[config.mk]
export PLATFORM = ihp-sg13g2
export DESIGN_NAME = ifetch_queue
export DESIGN_NICKNAME = d
export VERILOG_FILES = /design/src/rtl/ifetch_queue_pkg.sv /design/src/rtl/ifetch_queue_fetch_queue.sv /design/src/rtl/ifetch_queue.sv
export SDC_FILE = /design/constraint.sdc
export NUM_CORES = 1
export LEC_CHECK = 0
export ABC_AREA = 1
export BUFFER_PORTS_ARGS = -buffer_cell sg13g2_buf_2
export CORE_UTILIZATION = 45
export CTS_BUF_LIST = sg13g2_buf_8
export CTS_CLUSTER_SIZE = 8
export DETAILED_ROUTE_END_ITERATION = 16
export PLACE_DENSITY_LB_ADDON = 0.15
export SLEW_MARGIN = 5
export SYNTH_ARGS = -nofsm -noshare
export SYNTH_HDL_FRONTEND = slang
export SYNTH_SLANG_ARGS = --single-unit
[constraint.sdc]
create_clock -name clk -period 3.5 [get_ports clk]
set_clock_uncertainty 0.1 [all_clocks]
set_input_delay 0.525 -clock clk [delete_from_list [all_inputs] [get_ports clk]]
set_output_delay 0.525 -clock clk [all_outputs]
set_load 0.005 [all_outputs]
[src/rtl/ifetch_queue_pkg.sv]
// ifetch_queue_pkg
// Shared types and constants for the decoupled instruction fetch stage.
//   WIDTH         : data/address width
//   FETCH_DEPTH   : default prefetch queue depth
//   DISC_W        : width of the stale-response discard counter
//   fetch_entry_t : one prefetch queue slot {pc, instr, filled}
package ifetch_queue_pkg;

  localparam int WIDTH       = 32;
  localparam int FETCH_DEPTH = 4;
  // Discards are bounded by in-flight imem responses, which stay small;
  // 8 bits leaves ample room for chains of back-to-back redirects.
  localparam int DISC_W      = 8;

  typedef struct packed {
    logic [WIDTH-1:0] pc;
    logic [WIDTH-1:0] instr;
    logic             filled;
  } fetch_entry_t;

endpackage

[src/rtl/ifetch_queue_fetch_queue.sv]
// fetch_queue
// In-order circular prefetch buffer. A slot is allocated when its fetch
// request is accepted, filled when the matching response returns, and
// popped by decode. Pointers carry an extra wrap bit so that full/empty
// and counts fall out of plain subtraction.
// Ports:
//   clk, rst        : clock, synchronous active-high reset
//   i_flush         : drop every entry and rewind all pointers
//   i_alloc         : allocate the next slot with PC i_alloc_pc
//   i_fill          : write i_fill_instr into the oldest unfilled slot
//   i_pop           : retire the head slot
//   o_full          : DEPTH slots allocated
//   o_outstanding   : allocated-but-unfilled slots (requests in flight)
//   o_head          : head slot contents
module fetch_queue
  import ifetch_queue_pkg::*;
#(
  parameter int DEPTH = FETCH_DEPTH
) (
  input  logic                     clk,
  input  logic                     rst,
  input  logic                     i_flush,
  input  logic                     i_alloc,
  input  logic [WIDTH-1:0]         i_alloc_pc,
  input  logic                     i_fill,
  input  logic [WIDTH-1:0]         i_fill_instr,
  input  logic                     i_pop,
  output logic                     o_full,
  output logic [$clog2(DEPTH):0]   o_outstanding,
  output fetch_entry_t             o_head
);

  localparam int AW = $clog2(DEPTH);

  fetch_entry_t r_mem [DEPTH];
  logic [AW:0]  r_alloc;
  logic [AW:0]  r_fill;
  logic [AW:0]  r_head;
  logic [AW:0]  w_used;

  assign w_used        = r_alloc - r_head;
  assign o_full        = (w_used == (AW+1)'(DEPTH));
  assign o_outstanding = r_alloc - r_fill;
  assign o_head        = r_mem[r_head[AW-1:0]];

  // The caller never allocates when full and never fills with nothing
  // outstanding, so alloc/fill/pop always touch distinct slots.
  always_ff @(posedge clk) begin
    if (rst || i_flush) begin
      r_alloc <= '0;
      r_fill  <= '0;
      r_head  <= '0;
      for (int i = 0; i < DEPTH; i++) begin
        r_mem[i] <= '0;
      end
    end else begin
      if (i_alloc) begin
        r_mem[r_alloc[AW-1:0]].pc     <= i_alloc_pc;
        r_mem[r_alloc[AW-1:0]].filled <= 1'b0;
        r_alloc                       <= r_alloc + 1'b1;
      end
      if (i_fill) begin
        r_mem[r_fill[AW-1:0]].instr  <= i_fill_instr;
        r_mem[r_fill[AW-1:0]].filled <= 1'b1;
        r_fill                       <= r_fill + 1'b1;
      end
      // Clearing filled on pop keeps a recycled head slot from looking
      // valid before it is allocated again.
      if (i_pop) begin
        r_mem[r_head[AW-1:0]].filled <= 1'b0;
        r_head                       <= r_head + 1'b1;
      end
    end
  end

endmodule

[src/rtl/ifetch_queue.sv]
// ifetch_queue
// Decoupled fetch stage in front of decode. Issues word-aligned fetch
// requests to a variable-latency imem, buffers responses in an in-order
// prefetch queue and presents them to decode. A redirect flushes the
// queue, restarts fetch at the new PC and arms a counter that swallows
// the responses still in flight for the abandoned stream.
// Ports:
//   clk, rst                         : clock, synchronous active-high reset
//   imem_req_valid/addr/ready        : fetch request handshake
//   imem_rsp_valid/instr             : in-order responses, no backpressure
//   redirect_valid/pc                : flush and restart fetch
//   out_valid/instr/pc, out_ready    : head instruction handshake to decode
// Handshakes: a transfer happens in exactly the cycle where valid and
// ready are both high; valid never depends on ready. imem responses have
// no ready and are consumed (kept or discarded) in the cycle they appear.
module ifetch_queue
  import ifetch_queue_pkg::*;
#(
  parameter int               DEPTH    = FETCH_DEPTH,
  parameter logic [WIDTH-1:0] RESET_PC = '0
) (
  input  logic             clk,
  input  logic             rst,
  output logic             imem_req_valid,
  output logic [WIDTH-1:0] imem_req_addr,
  input  logic             imem_req_ready,
  input  logic             imem_rsp_valid,
  input  logic [WIDTH-1:0] imem_rsp_instr,
  input  logic             redirect_valid,
  input  logic [WIDTH-1:0] redirect_pc,
  output logic             out_valid,
  output logic [WIDTH-1:0] out_instr,
  output logic [WIDTH-1:0] out_pc,
  input  logic             out_ready
);

  localparam int AW = $clog2(DEPTH);

  logic [WIDTH-1:0]  r_fetch_pc;
  logic [DISC_W-1:0] r_discard;

  logic              w_full;
  logic [AW:0]       w_outstanding;
  fetch_entry_t      w_head;
  logic              w_req_valid;
  logic              w_accept;
  logic              w_fill;
  logic              w_pop;
  logic              w_rsp_live;
  logic [DISC_W-1:0] w_disc_redirect;
  logic [WIDTH-1:0]  w_redirect_pc;

  assign w_req_valid    = !rst && !w_full && !redirect_valid;
  assign imem_req_valid = w_req_valid;
  assign imem_req_addr  = w_req_valid ? r_fetch_pc : '0;
  assign w_accept       = w_req_valid && imem_req_ready;

  // A response only counts if something is waiting for it (either a
  // discard or an allocated slot); anything else is an imem leftover.
  assign w_rsp_live = imem_rsp_valid && ((r_discard != '0) || (w_outstanding != '0));
  assign w_fill     = !rst && !redirect_valid && imem_rsp_valid &&
                      (r_discard == '0) && (w_outstanding != '0);

  assign out_valid = !rst && w_head.filled;
  assign out_instr = out_valid ? w_head.instr : '0;
  assign out_pc    = out_valid ? w_head.pc    : '0;
  assign w_pop     = out_valid && out_ready && !redirect_valid;

  // Everything in flight becomes stale on a redirect; a response landing
  // in the same cycle is one of those and is dropped right away.
  assign w_disc_redirect = r_discard + DISC_W'(w_outstanding) - DISC_W'(w_rsp_live);
  assign w_redirect_pc   = redirect_pc & ~WIDTH'(3);

  always_ff @(posedge clk) begin
    if (rst) begin
      r_fetch_pc <= RESET_PC;
      r_discard  <= '0;
    end else if (redirect_valid) begin
      r_fetch_pc <= w_redirect_pc;
      r_discard  <= w_disc_redirect;
    end else begin
      if (w_accept) begin
        r_fetch_pc <= r_fetch_pc + WIDTH'(4);
      end
      if (imem_rsp_valid && (r_discard != '0)) begin
        r_discard <= r_discard - 1'b1;
      end
    end
  end

  fetch_queue #(
    .DEPTH (DEPTH)
  ) u_fetch_queue (
    .clk           (clk),
    .rst           (rst),
    .i_flush       (redirect_valid),
    .i_alloc       (w_accept),
    .i_alloc_pc    (r_fetch_pc),
    .i_fill        (w_fill),
    .i_fill_instr  (imem_rsp_instr),
    .i_pop         (w_pop),
    .o_full        (w_full),
    .o_outstanding (w_outstanding),
    .o_head        (w_head)
  );

endmodule

==> results.json, run 1 <==
{
  "outcome": "complete, no violations",
  "cts_made_buffers": 47,
  "avgSynthCellArea_um2": 15.1,
  "cts.sinks": 301,
  "critPathLaunchType": "flip-flop",
  "cts_resized": 0,
  "die-width_um": 282,
  "cts_buffer_depth": 3,
  "synth_ff_type": "dfrbpq_1",
  "cts-root-buf": "buf_8",
  "powerDensity_nw_per_um2": 220,
  "crit_type": "flip-flop to primary output",
  "coreArea_um2": 60600,
  "ir_worst_vdd_mv": 3.40,
  "cap_violations": 0,
  "dieHeight_um": 282,
  "ys_seq_area_frac": 0.536,
  "leakage_nw": 1860,
  "place_hpwl_um": 45700,
  "drt-total-wl_um": 58400,
  "cts_setup_buffers": 0,
  "synth_cell_types": 26,
  "via_count": 13400,
  "wire_per_inst_um": 24.6,
  "worstPathArrival_ns": 2.38,
  "grtUsageTotal": 0.0947,
  "grt_pass1_wl_um": 91200,
  "ctsHoldBuffers": 0,
  "layout_common_cells": "334 x o21ai_1, 301 x dfrbpq_1, 301 x tiehi",
  "gp_congestion": 0.506,
  "clkLatencyLatePin_ns": 0.29,
  "nWellTaps": 0,
  "yosys_warnings": 1,
  "finalCriticalPeriod_ns": 3.01,
  "syn-cell-area_um2": 27500,
  "multiInputGateArea_um2": 10800,
  "finalHoldViolations": 0,
  "grt_pass1_vias": 13800,
  "fin_crit_sh": 0.859,
  "fin_area_um2": 32600,
  "clkTransAtPathRegs_ns": 0.03,
  "antenna_found_initial": 0,
  "required_ns": 2.87,
  "tightest_slew_ns": 0.521,
  "finalSetupViolCount": 0,
  "drv_slew": 0,
  "io_pins": 168,
  "numPortBuffers": 161,
  "max_freq_mhz": 332,
  "final_antenna_net_count": 0,
  "nets": 2445,
  "start_util": 0.454,
  "place_area_um2": 31400,
  "vias_per_cell": 5.62,
  "htreeDepth": 3,
  "diodes": 0,
  "rows": 65,
  "route.detailed.drc": 0,
  "drive_above_1_share": 0.0918,
  "drv_fanout": 0,
  "synth_seq_cells": 301,
  "cts_tree": "done",
  "fin_setup_tns_ns": 0,
  "critPathMaxFanout": 8,
  "grt.overflow.total": 0,
  "regArea_um2": 14700,
  "rsz0062_at_grt": "false",
  "fillers": 3571,
  "syn2layout_area_growth_pct": 18.5,
  "dieArea_um2": 79700,
  "min_path_type": "flip-flop to flip-flop",
  "drt_iter0_markers": 546,
  "grt_max_degree": 9,
  "cp-end-kind": "primary output",
  "syn_inst": 1825,
  "layout_commonest_cell": "o21ai_1",
  "relSlewSlack": 0.792,
  "first_pass_iters": 4
}
## logic make-up (layout without fill, tap and decap cells)
family          after synthesis  count (layout)  synth area share
xor+xnor                     25              25            0.0132
flops                       301             301             0.536
simple gates                640             640             0.191
compound gates              545             545             0.188
other cells                   2             305          0.000528
buf+inv                     312             560            0.0717
## worst paths after layout
kind	from	end	slack [ns]	cells past startpoint
worst max-delay path	flip-flop	out_pc[10]	0.49	9
worst min-delay path	u_fetch_queue.r_mem[1][64]	u_fetch_queue.r_mem[1][64]	0.19	2
worst max register to register	r_fetch_pc[3]	r_fetch_pc[31]	0.52	15
worst min register to register	u_fetch_queue.r_mem[1][64]	u_fetch_queue.r_mem[1][64]	0.19	2
## through the flow
step / setup WS, ns / utilization / total power [mW] / hold slack (ns) / instances
after global placement: 0.608 / 0.518 / 5.30 / 0.175 / 2326
after global routing: 0.297 / 0.538 / 7.39 / 0.200 / 2376
after floorplan: 1.02 / - / 5.17 / 0.166 / 2128
final: 0.492 / 0.538 / 7.18 / 0.186 / 2376
after detailed placement: 0.557 / 0.518 / 5.31 / 0.179 / 2326
after CTS: 0.452 / 0.538 / 7.20 / 0.189 / 2376
## power by group
group / switching [mW] / internal, mW
clock: 0.856 / 1.05
combinational: 0.322 / 0.167
sequential: 0.0420 / 4.74
## layout make-up
type,instances,share of cell area
inverters,175,0.0292
multi-input cells,1210,0.331
clock buffers,50,0.0362
flip-flops and latches,301,0.452
repair buffers,335,0.0836
tie cells,305,0.0679
## per-layer routing
| layer | GRT usage | vias up | wire length, um |
|---|---|---|---|
| Metal5 | 0 | - | 43 |
| Metal4 | 0 | 3 | 1480 |
| Metal3 | 0.157 | 234 | 26600 |
| Metal2 | 0.228 | 6033 | 30200 |
| Metal1 | - | 7080 | - |
## Yosys cell counts, drive strengths merged, types with 19 or more instances
cell type	instances	area [um^2]
nand3	128	1160
inv	175	953
o21ai	334	3030
nor2	70	508
a21oi	146	1330
a21o	30	381
buf	137	1020
nand2b	129	1170
a22oi	22	239
dfrbpq	301	14700
xnor2	19	276
nor3	23	245
nand2	276	2000
## critical path: stages, from the launching register on
cell	delay, ns
dfrbpq_1	0.25
inv_1	0.23
buf_1	0.22
nand2_1	0.08
a22oi_1	0.18
nand2_1	0.50
buf_1	0.24
buf_1	0.18
a21oi_1	0.12
buf_2	0.11
## state kept, by name, summed over array words and instances, names as in the netlist, named ones only
register and count:
r_discard 8, r_fetch_pc 30, u_fetch_queue.r_alloc 3, u_fetch_queue.r_fill 3
u_fetch_queue.r_head 3, u_fetch_queue.r_mem 252
(Power assumes the default switching activity.)
==> inputs of run 2 (changes only) <==
--- a/config.mk
+++ b/config.mk
@@ -15,4 +15,5 @@
 export SLEW_MARGIN = 5
 export SYNTH_ARGS = -nofsm -noshare
 export SYNTH_HDL_FRONTEND = slang
+export SYNTH_HIERARCHICAL = 1
 export SYNTH_SLANG_ARGS = --single-unit
==> results.json, run 2 <==
{
  "grt.overflow.total": 0,
  "rows": 66,
  "coreArea_um2": 62900,
  "synth.top_cells.by_area": "dfrbpq_1 53%, nand2_1 11%, o21ai_1 8.9%",
  "wire_per_inst_um": 25.3,
  "grtUsageTotal": 0.0959,
  "htreeDepth": 3,
  "start_util": 0.456,
  "dp_cells": 2371,
  "synth_seq_cells": 309,
  "worstPathArrival_ns": 3.18,
  "grt_max_degree": 9,
  "outcome": "complete, no violations",
  "largestRegisters": "u_fetch_queue/r_mem: 260 flops, r_fetch_pc: 30 flops, r_discard: 8 flops",
  "startpoint": "r_fetch_pc[3]",
  "finalHoldViolations": 0,
  "clkTransAtPathRegs_ns": 0.03,
  "avgSynthCellArea_um2": 15.4,
  "cts_setup_buffers": 0,
  "critPathLaunchType": "flip-flop",
  "cts_tree": "done",
  "dieArea_um2": 82600,
  "place_hpwl_um": 47800,
  "drt_iter0_markers": 699,
  "vias_per_cell": 5.67,
  "fin_setup_tns_ns": 0,
  "ys_seq_area_frac": 0.528,
  "cp-end-kind": "flip-flop",
  "grt_pass1_wl_um": 94900,
  "max_freq_mhz": 319,
  "yosys.area.top_type": "dfrbpq_1",
  "cp_top_family": "simple AND/OR/NAND/NOR gates",
  "ir_worst_vdd_mv": 4.00,
  "largest_register_ffs": 260,
  "numPortBuffers": 163,
  "route.detailed.drc": 0,
  "max_stage_delay_ns": 0.27,
  "synth_ff_type": "dfrbpq_1",
  "layout_commonest_cell": "nand2_1",
  "dieHeight_um": 287,
  "nets": 2491,
  "syn-cell-area_um2": 28700,
  "cts.sinks": 309,
  "syn_inst": 1861,
  "syn2layout_area_growth_pct": 16.3,
  "rsz0062_at_grt": "false",
  "cts-root-buf": "buf_8",
  "crit_type": "flip-flop to flip-flop",
  "hp-start": "u_fetch_queue/r_mem[0][4]",
  "drv_slew": 0,
  "cpMaxStageDelayCell": "nand4_1",
  "drt-total-wl_um": 61200,
  "cap_violations": 0,
  "fillers": 3723,
  "leakage_nw": 1960,
  "diodes": 0,
  "min_path_type": "flip-flop to flip-flop",
  "layout_common_cells": "442 x nand2_1, 309 x dfrbpq_1, 309 x tiehi",
  "r2r_start": "r_fetch_pc[3]",
  "yosysMostFrequentCell": "nand2_1",
  "critPathMaxFanout": 6,
  "finalCoreUtilization": 0.530,
  "antenna_found_initial": 0,
  "relSlewSlack": 0.886,
  "die-width_um": 287,
  "cts_made_buffers": 48,
  "largest_register": "u_fetch_queue/r_mem",
  "cp_num_buf_inv": 1,
  "synth_top_area_share": 0.528,
  "synth_commonest_cells": "442 x nand2_1, 309 x dfrbpq_1, 281 x o21ai_1",
  "ctsHoldBuffers": 0,
  "cts_resized": 0,
  "via_count": 13700,
  "grt_pass1_vias": 14400,
  "required_ns": 3.55,
  "cts_buffer_depth": 3,
  "synth_cell_types": 34,
  "finalSetupViolCount": 0,
  "nWellTaps": 0,
  "clkLatencyLatePin_ns": 0.29,
  "drive_above_1_share": 0.100,
  "powerDensity_nw_per_um2": 219,
  "cpMostUsedCell": "nor3_2",
  "first_pass_iters": 4,
  "crit_chain": "nand3_1 > nor3_2 > nand4_1 > nor3_2 > nand4_1 > nor3_2 > nand4_1 > nor3_2 > nand4_1 > nor3_2 > inv_1 > nand2_1 > nand3_1 > a221oi_1",
  "drv_fanout": 0,
  "fin_crit_sh": 0.895,
  "yosys_warnings": 4,
  "tightest_slew_ns": 0.286,
  "final_cells": 2421,
  "io_pins": 168,
  "finalCriticalPeriod_ns": 3.13,
  "final_antenna_net_count": 0,
  "gp_congestion": 0.549
}
run 2: changes by cell type after synthesis, sizes merged, moves of 8 or more:
| cell | delta |
|---|---|
| nand2 | +174 |
| nand2b | -123 |
| nor2b | +67 |
| nand3 | -64 |
| o21ai | -53 |
| inv | -51 |
| a21oi | +46 |
| a22oi | +45 |
| a21o | -27 |
| nor2 | -14 |
| a221oi | +13 |
| buf | +10 |
| dfrbpq | +8 |
run 2: cell families after synthesis:
group | synth area share
simple gates | 0.188
compound gates | 0.191
buf+inv | 0.0798
flops | 0.528
xor+xnor | 0.0122
other cells | 0.000760
run 2: final cells by class:
type,instances,area [um^2],area share
flip-flops and latches,309,15100,0.454
multi-input cells,1277,11200,0.337
repair buffers,346,2810,0.0844
tie cells,315,2290,0.0686
clock buffers,50,1180,0.0354
inverters,124,693,0.0208
run 2: where the power goes:
group	internal, mW	switching, mW	total (mW)
clock	1.05	0.882	1.94
sequential	4.85	0.0491	4.90
combinational	0.161	0.307	0.469
total	6.07	1.24	7.31
run 2: worst min-delay path: cells and delay by family (launching register included):
kind | cells | cell delay (ns)
DFF | 1 | 0.18
and+or+nand+nor | 1 | 0.04
AOI/OAI and AO/OA | 1 | 0.04
run 2: per-layer routing:
metal,part of all wire,wire length (um),vias up,global-route usage
Metal1,-,-,7275,-
Metal2,0.52,31700,6258,0.227
Metal3,0.46,28100,202,0.160
Metal4,0.023,1380,0,0.00223
Metal5,0,0,-,0
run 2: final timing paths:
| path | endpoint | slack [ns] | cells past startpoint |
|---|---|---|---|
| worst max register to register | r_fetch_pc[27] | 0.37 | 14 |
| worst max-delay path | r_fetch_pc[27] | 0.37 | 14 |
| worst min register to register | u_fetch_queue/r_mem[0][4] | 0.19 | 2 |
| worst min-delay path | u_fetch_queue/r_mem[0][4] | 0.19 | 2 |
run 2: through the flow:
| stage | setup WS, ns | cell area (um^2) | power, mW | hold slack, ns |
|---|---|---|---|---|
| finish | 0.367 | 33300 | 7.31 | 0.190 |
| CTS | 0.406 | 33300 | 7.33 | 0.191 |
| global placement | 0.537 | 32100 | 5.40 | 0.178 |
| detailed placement | 0.426 | 32100 | 5.41 | 0.181 |
| floorplan | 1.07 | 30900 | 5.29 | 0.167 |
| global route | 0.123 | 33300 | 7.52 | 0.201 |
==> inputs of run 3 (changes only) <==
--- a/config.mk
+++ b/config.mk
@@ -7,8 +7,8 @@
 export LEC_CHECK = 0
 export ABC_AREA = 1
 export BUFFER_PORTS_ARGS = -buffer_cell sg13g2_buf_2
-export CORE_UTILIZATION = 45
-export CTS_BUF_LIST = sg13g2_buf_8
+export CORE_UTILIZATION = 59
+export CTS_BUF_LIST = sg13g2_buf_16
 export CTS_CLUSTER_SIZE = 8
 export DETAILED_ROUTE_END_ITERATION = 16
 export PLACE_DENSITY_LB_ADDON = 0.15
==> results.json, run 3 (synthesis results as in run 2) <==
{
  "outcome": "complete, no violations",
  "final_antenna_net_count": 0,
  "drt_iter0_markers": 812,
  "crit_type": "flip-flop to flip-flop",
  "place_hpwl_um": 45200,
  "first_pass_iters": 5,
  "drv_slew": 0,
  "critPathMaxFanout": 6,
  "rsz0062_at_grt": "false",
  "htreeDepth": 3,
  "layout_commonest_cell": "nand2_1",
  "coreArea_um2": 47400,
  "grt_max_degree": 9,
  "grtUsageTotal": 0.117,
  "syn2layout_area_growth_pct": 19.9,
  "nWellTaps": 0,
  "rows": 57,
  "cts_setup_buffers": 0,
  "reg2reg_to": "r_fetch_pc[27]",
  "fin_setup_tns_ns": 0,
  "drt-total-wl_um": 59000,
  "cts.sinks": 309,
  "finalHoldViolations": 0,
  "drv_fanout": 0,
  "dieHeight_um": 255,
  "drive_above_1_share": 0.0997,
  "clkTransAtPathRegs_ns": 0.02,
  "leakage_nw": 1000,
  "vias_per_cell": 5.83,
  "cts-root-buf": "buf_16",
  "cp-end-kind": "flip-flop",
  "io_pins": 168,
  "r2r_start": "r_fetch_pc[3]",
  "critPathLaunchType": "flip-flop",
  "cap_violations": 0,
  "dp_slack_ns": 0.504,
  "relSlewSlack": 0.791,
  "antenna_found_initial": 0,
  "start_util": 0.605,
  "holdPathEnd": "u_fetch_queue/r_mem[0][9]",
  "worstPathArrival_ns": 3.12,
  "grt_pass1_wl_um": 92700,
  "tightest_slew_ns": 0.525,
  "nets": 2488,
  "ff2ff_path_depth": 14,
  "wire_per_inst_um": 24.4,
  "ctsHoldBuffers": 0,
  "setup_ws_ns": 0.394,
  "largestRegisters": "u_fetch_queue/r_mem: 260 flops, r_fetch_pc: 30 flops, r_discard: 8 flops",
  "grt_pass1_vias": 14200,
  "grt.overflow.total": 0,
  "route.detailed.drc": 0,
  "finalSetupViolCount": 0,
  "diodes": 0,
  "numPortBuffers": 163,
  "hp-start": "u_fetch_queue/r_mem[0][9]",
  "cts_tree": "done",
  "required_ns": 3.51,
  "max_freq_mhz": 322,
  "fin_crit_sh": 0.887,
  "cts_made_buffers": 48,
  "dp_cells": 2368,
  "ir_worst_vdd_mv": 21.0,
  "largest_register": "u_fetch_queue/r_mem",
  "via_count": 14100,
  "cts_buffer_depth": 3,
  "final_cells": 2418,
  "dieArea_um2": 65200,
  "gp_congestion": 0.564,
  "finalCoreUtilization": 0.725,
  "powerDensity_nw_per_um2": 246,
  "reg2reg_slack_ns": 0.39,
  "layout_common_cells": "442 x nand2_1, 309 x dfrbpq_1, 309 x tiehi",
  "largest_register_ffs": 260,
  "finalCriticalPeriod_ns": 3.11,
  "clkLatencyLatePin_ns": 0.26,
  "die-width_um": 255,
  "total_power_mw": 8.45,
  "min_path_type": "flip-flop to flip-flop",
  "cts_resized": 0,
  "hold_depth": 2
}
[run 3: cell types whose count changed in the layout (fill, tap and decap cells not counted)]
cell	before	now
buf_1	180	178
buf_16	0	49
buf_2	166	165
buf_8	50	0
inv_4	0	1
[run 3: where the power goes]
| group | internal, mW | switching, mW |
|---|---|---|
| combinational | 0.161 | 0.309 |
| clock | 2.04 | 1.03 |
| sequential | 4.86 | 0.0495 |
[run 3: cell type report]
type,count,area [um^2]
tie,315,2290
sequential,309,15100
multi-input combinational,1277,11200
fill,2217,13000
timing repair buffer,343,2790
inverter,124,693
clock inverter,1,10.9
clock buffer,49,2220
[run 3: per-stage QoR]
stage / instance area, um^2 / hold slack [ns]
after floorplan: 30900 / 0.167
after global placement: 32100 / 0.177
after detailed placement: 32100 / 0.181
after CTS: 34400 / 0.189
after global routing: 34400 / 0.198
final: 34400 / 0.188
[run 3: how the worst max path moves through the flow]
stage | startpoint | to | slack [ns]
6_report | r_fetch_pc[3] | r_fetch_pc[27] | 0.39
5_1_grt | r_fetch_pc[4] | r_fetch_pc[27] | 0.10
4_1_cts | r_fetch_pc[4] | r_fetch_pc[31] | 0.46
3_5_place_dp | r_fetch_pc[4] | r_fetch_pc[31] | 0.50
3_3_place_gp | r_fetch_pc[4] | r_fetch_pc[31] | 0.61
2_1_floorplan | r_fetch_pc[4] | r_fetch_pc[31] | 1.07
[run 3: critical path, stage by stage, from the launching register on]
cell,delay [ns]
dfrbpq_1,0.22
nand3_1,0.24
nor3_2,0.24
nand4_1,0.28
nor3_2,0.20
nand4_1,0.26
nor3_2,0.17
nand4_1,0.26
nor3_2,0.18
nand4_1,0.25
nor3_2,0.22
inv_1,0.08
nand2_1,0.04
nand3_1,0.08
a221oi_1,0.15
[run 3: per-layer routing]
| metal | global-route usage | wire length, um | vias to the layer above | part of all wire |
|---|---|---|---|---|
| Metal3 | 0.187 | 26200 | 378 | 0.44 |
| Metal5 | 0 | 28 | - | 0.00047 |
| Metal4 | 0.00246 | 2060 | 2 | 0.035 |
| Metal1 | - | - | 7281 | - |
| Metal2 | 0.290 | 30700 | 6445 | 0.52 |
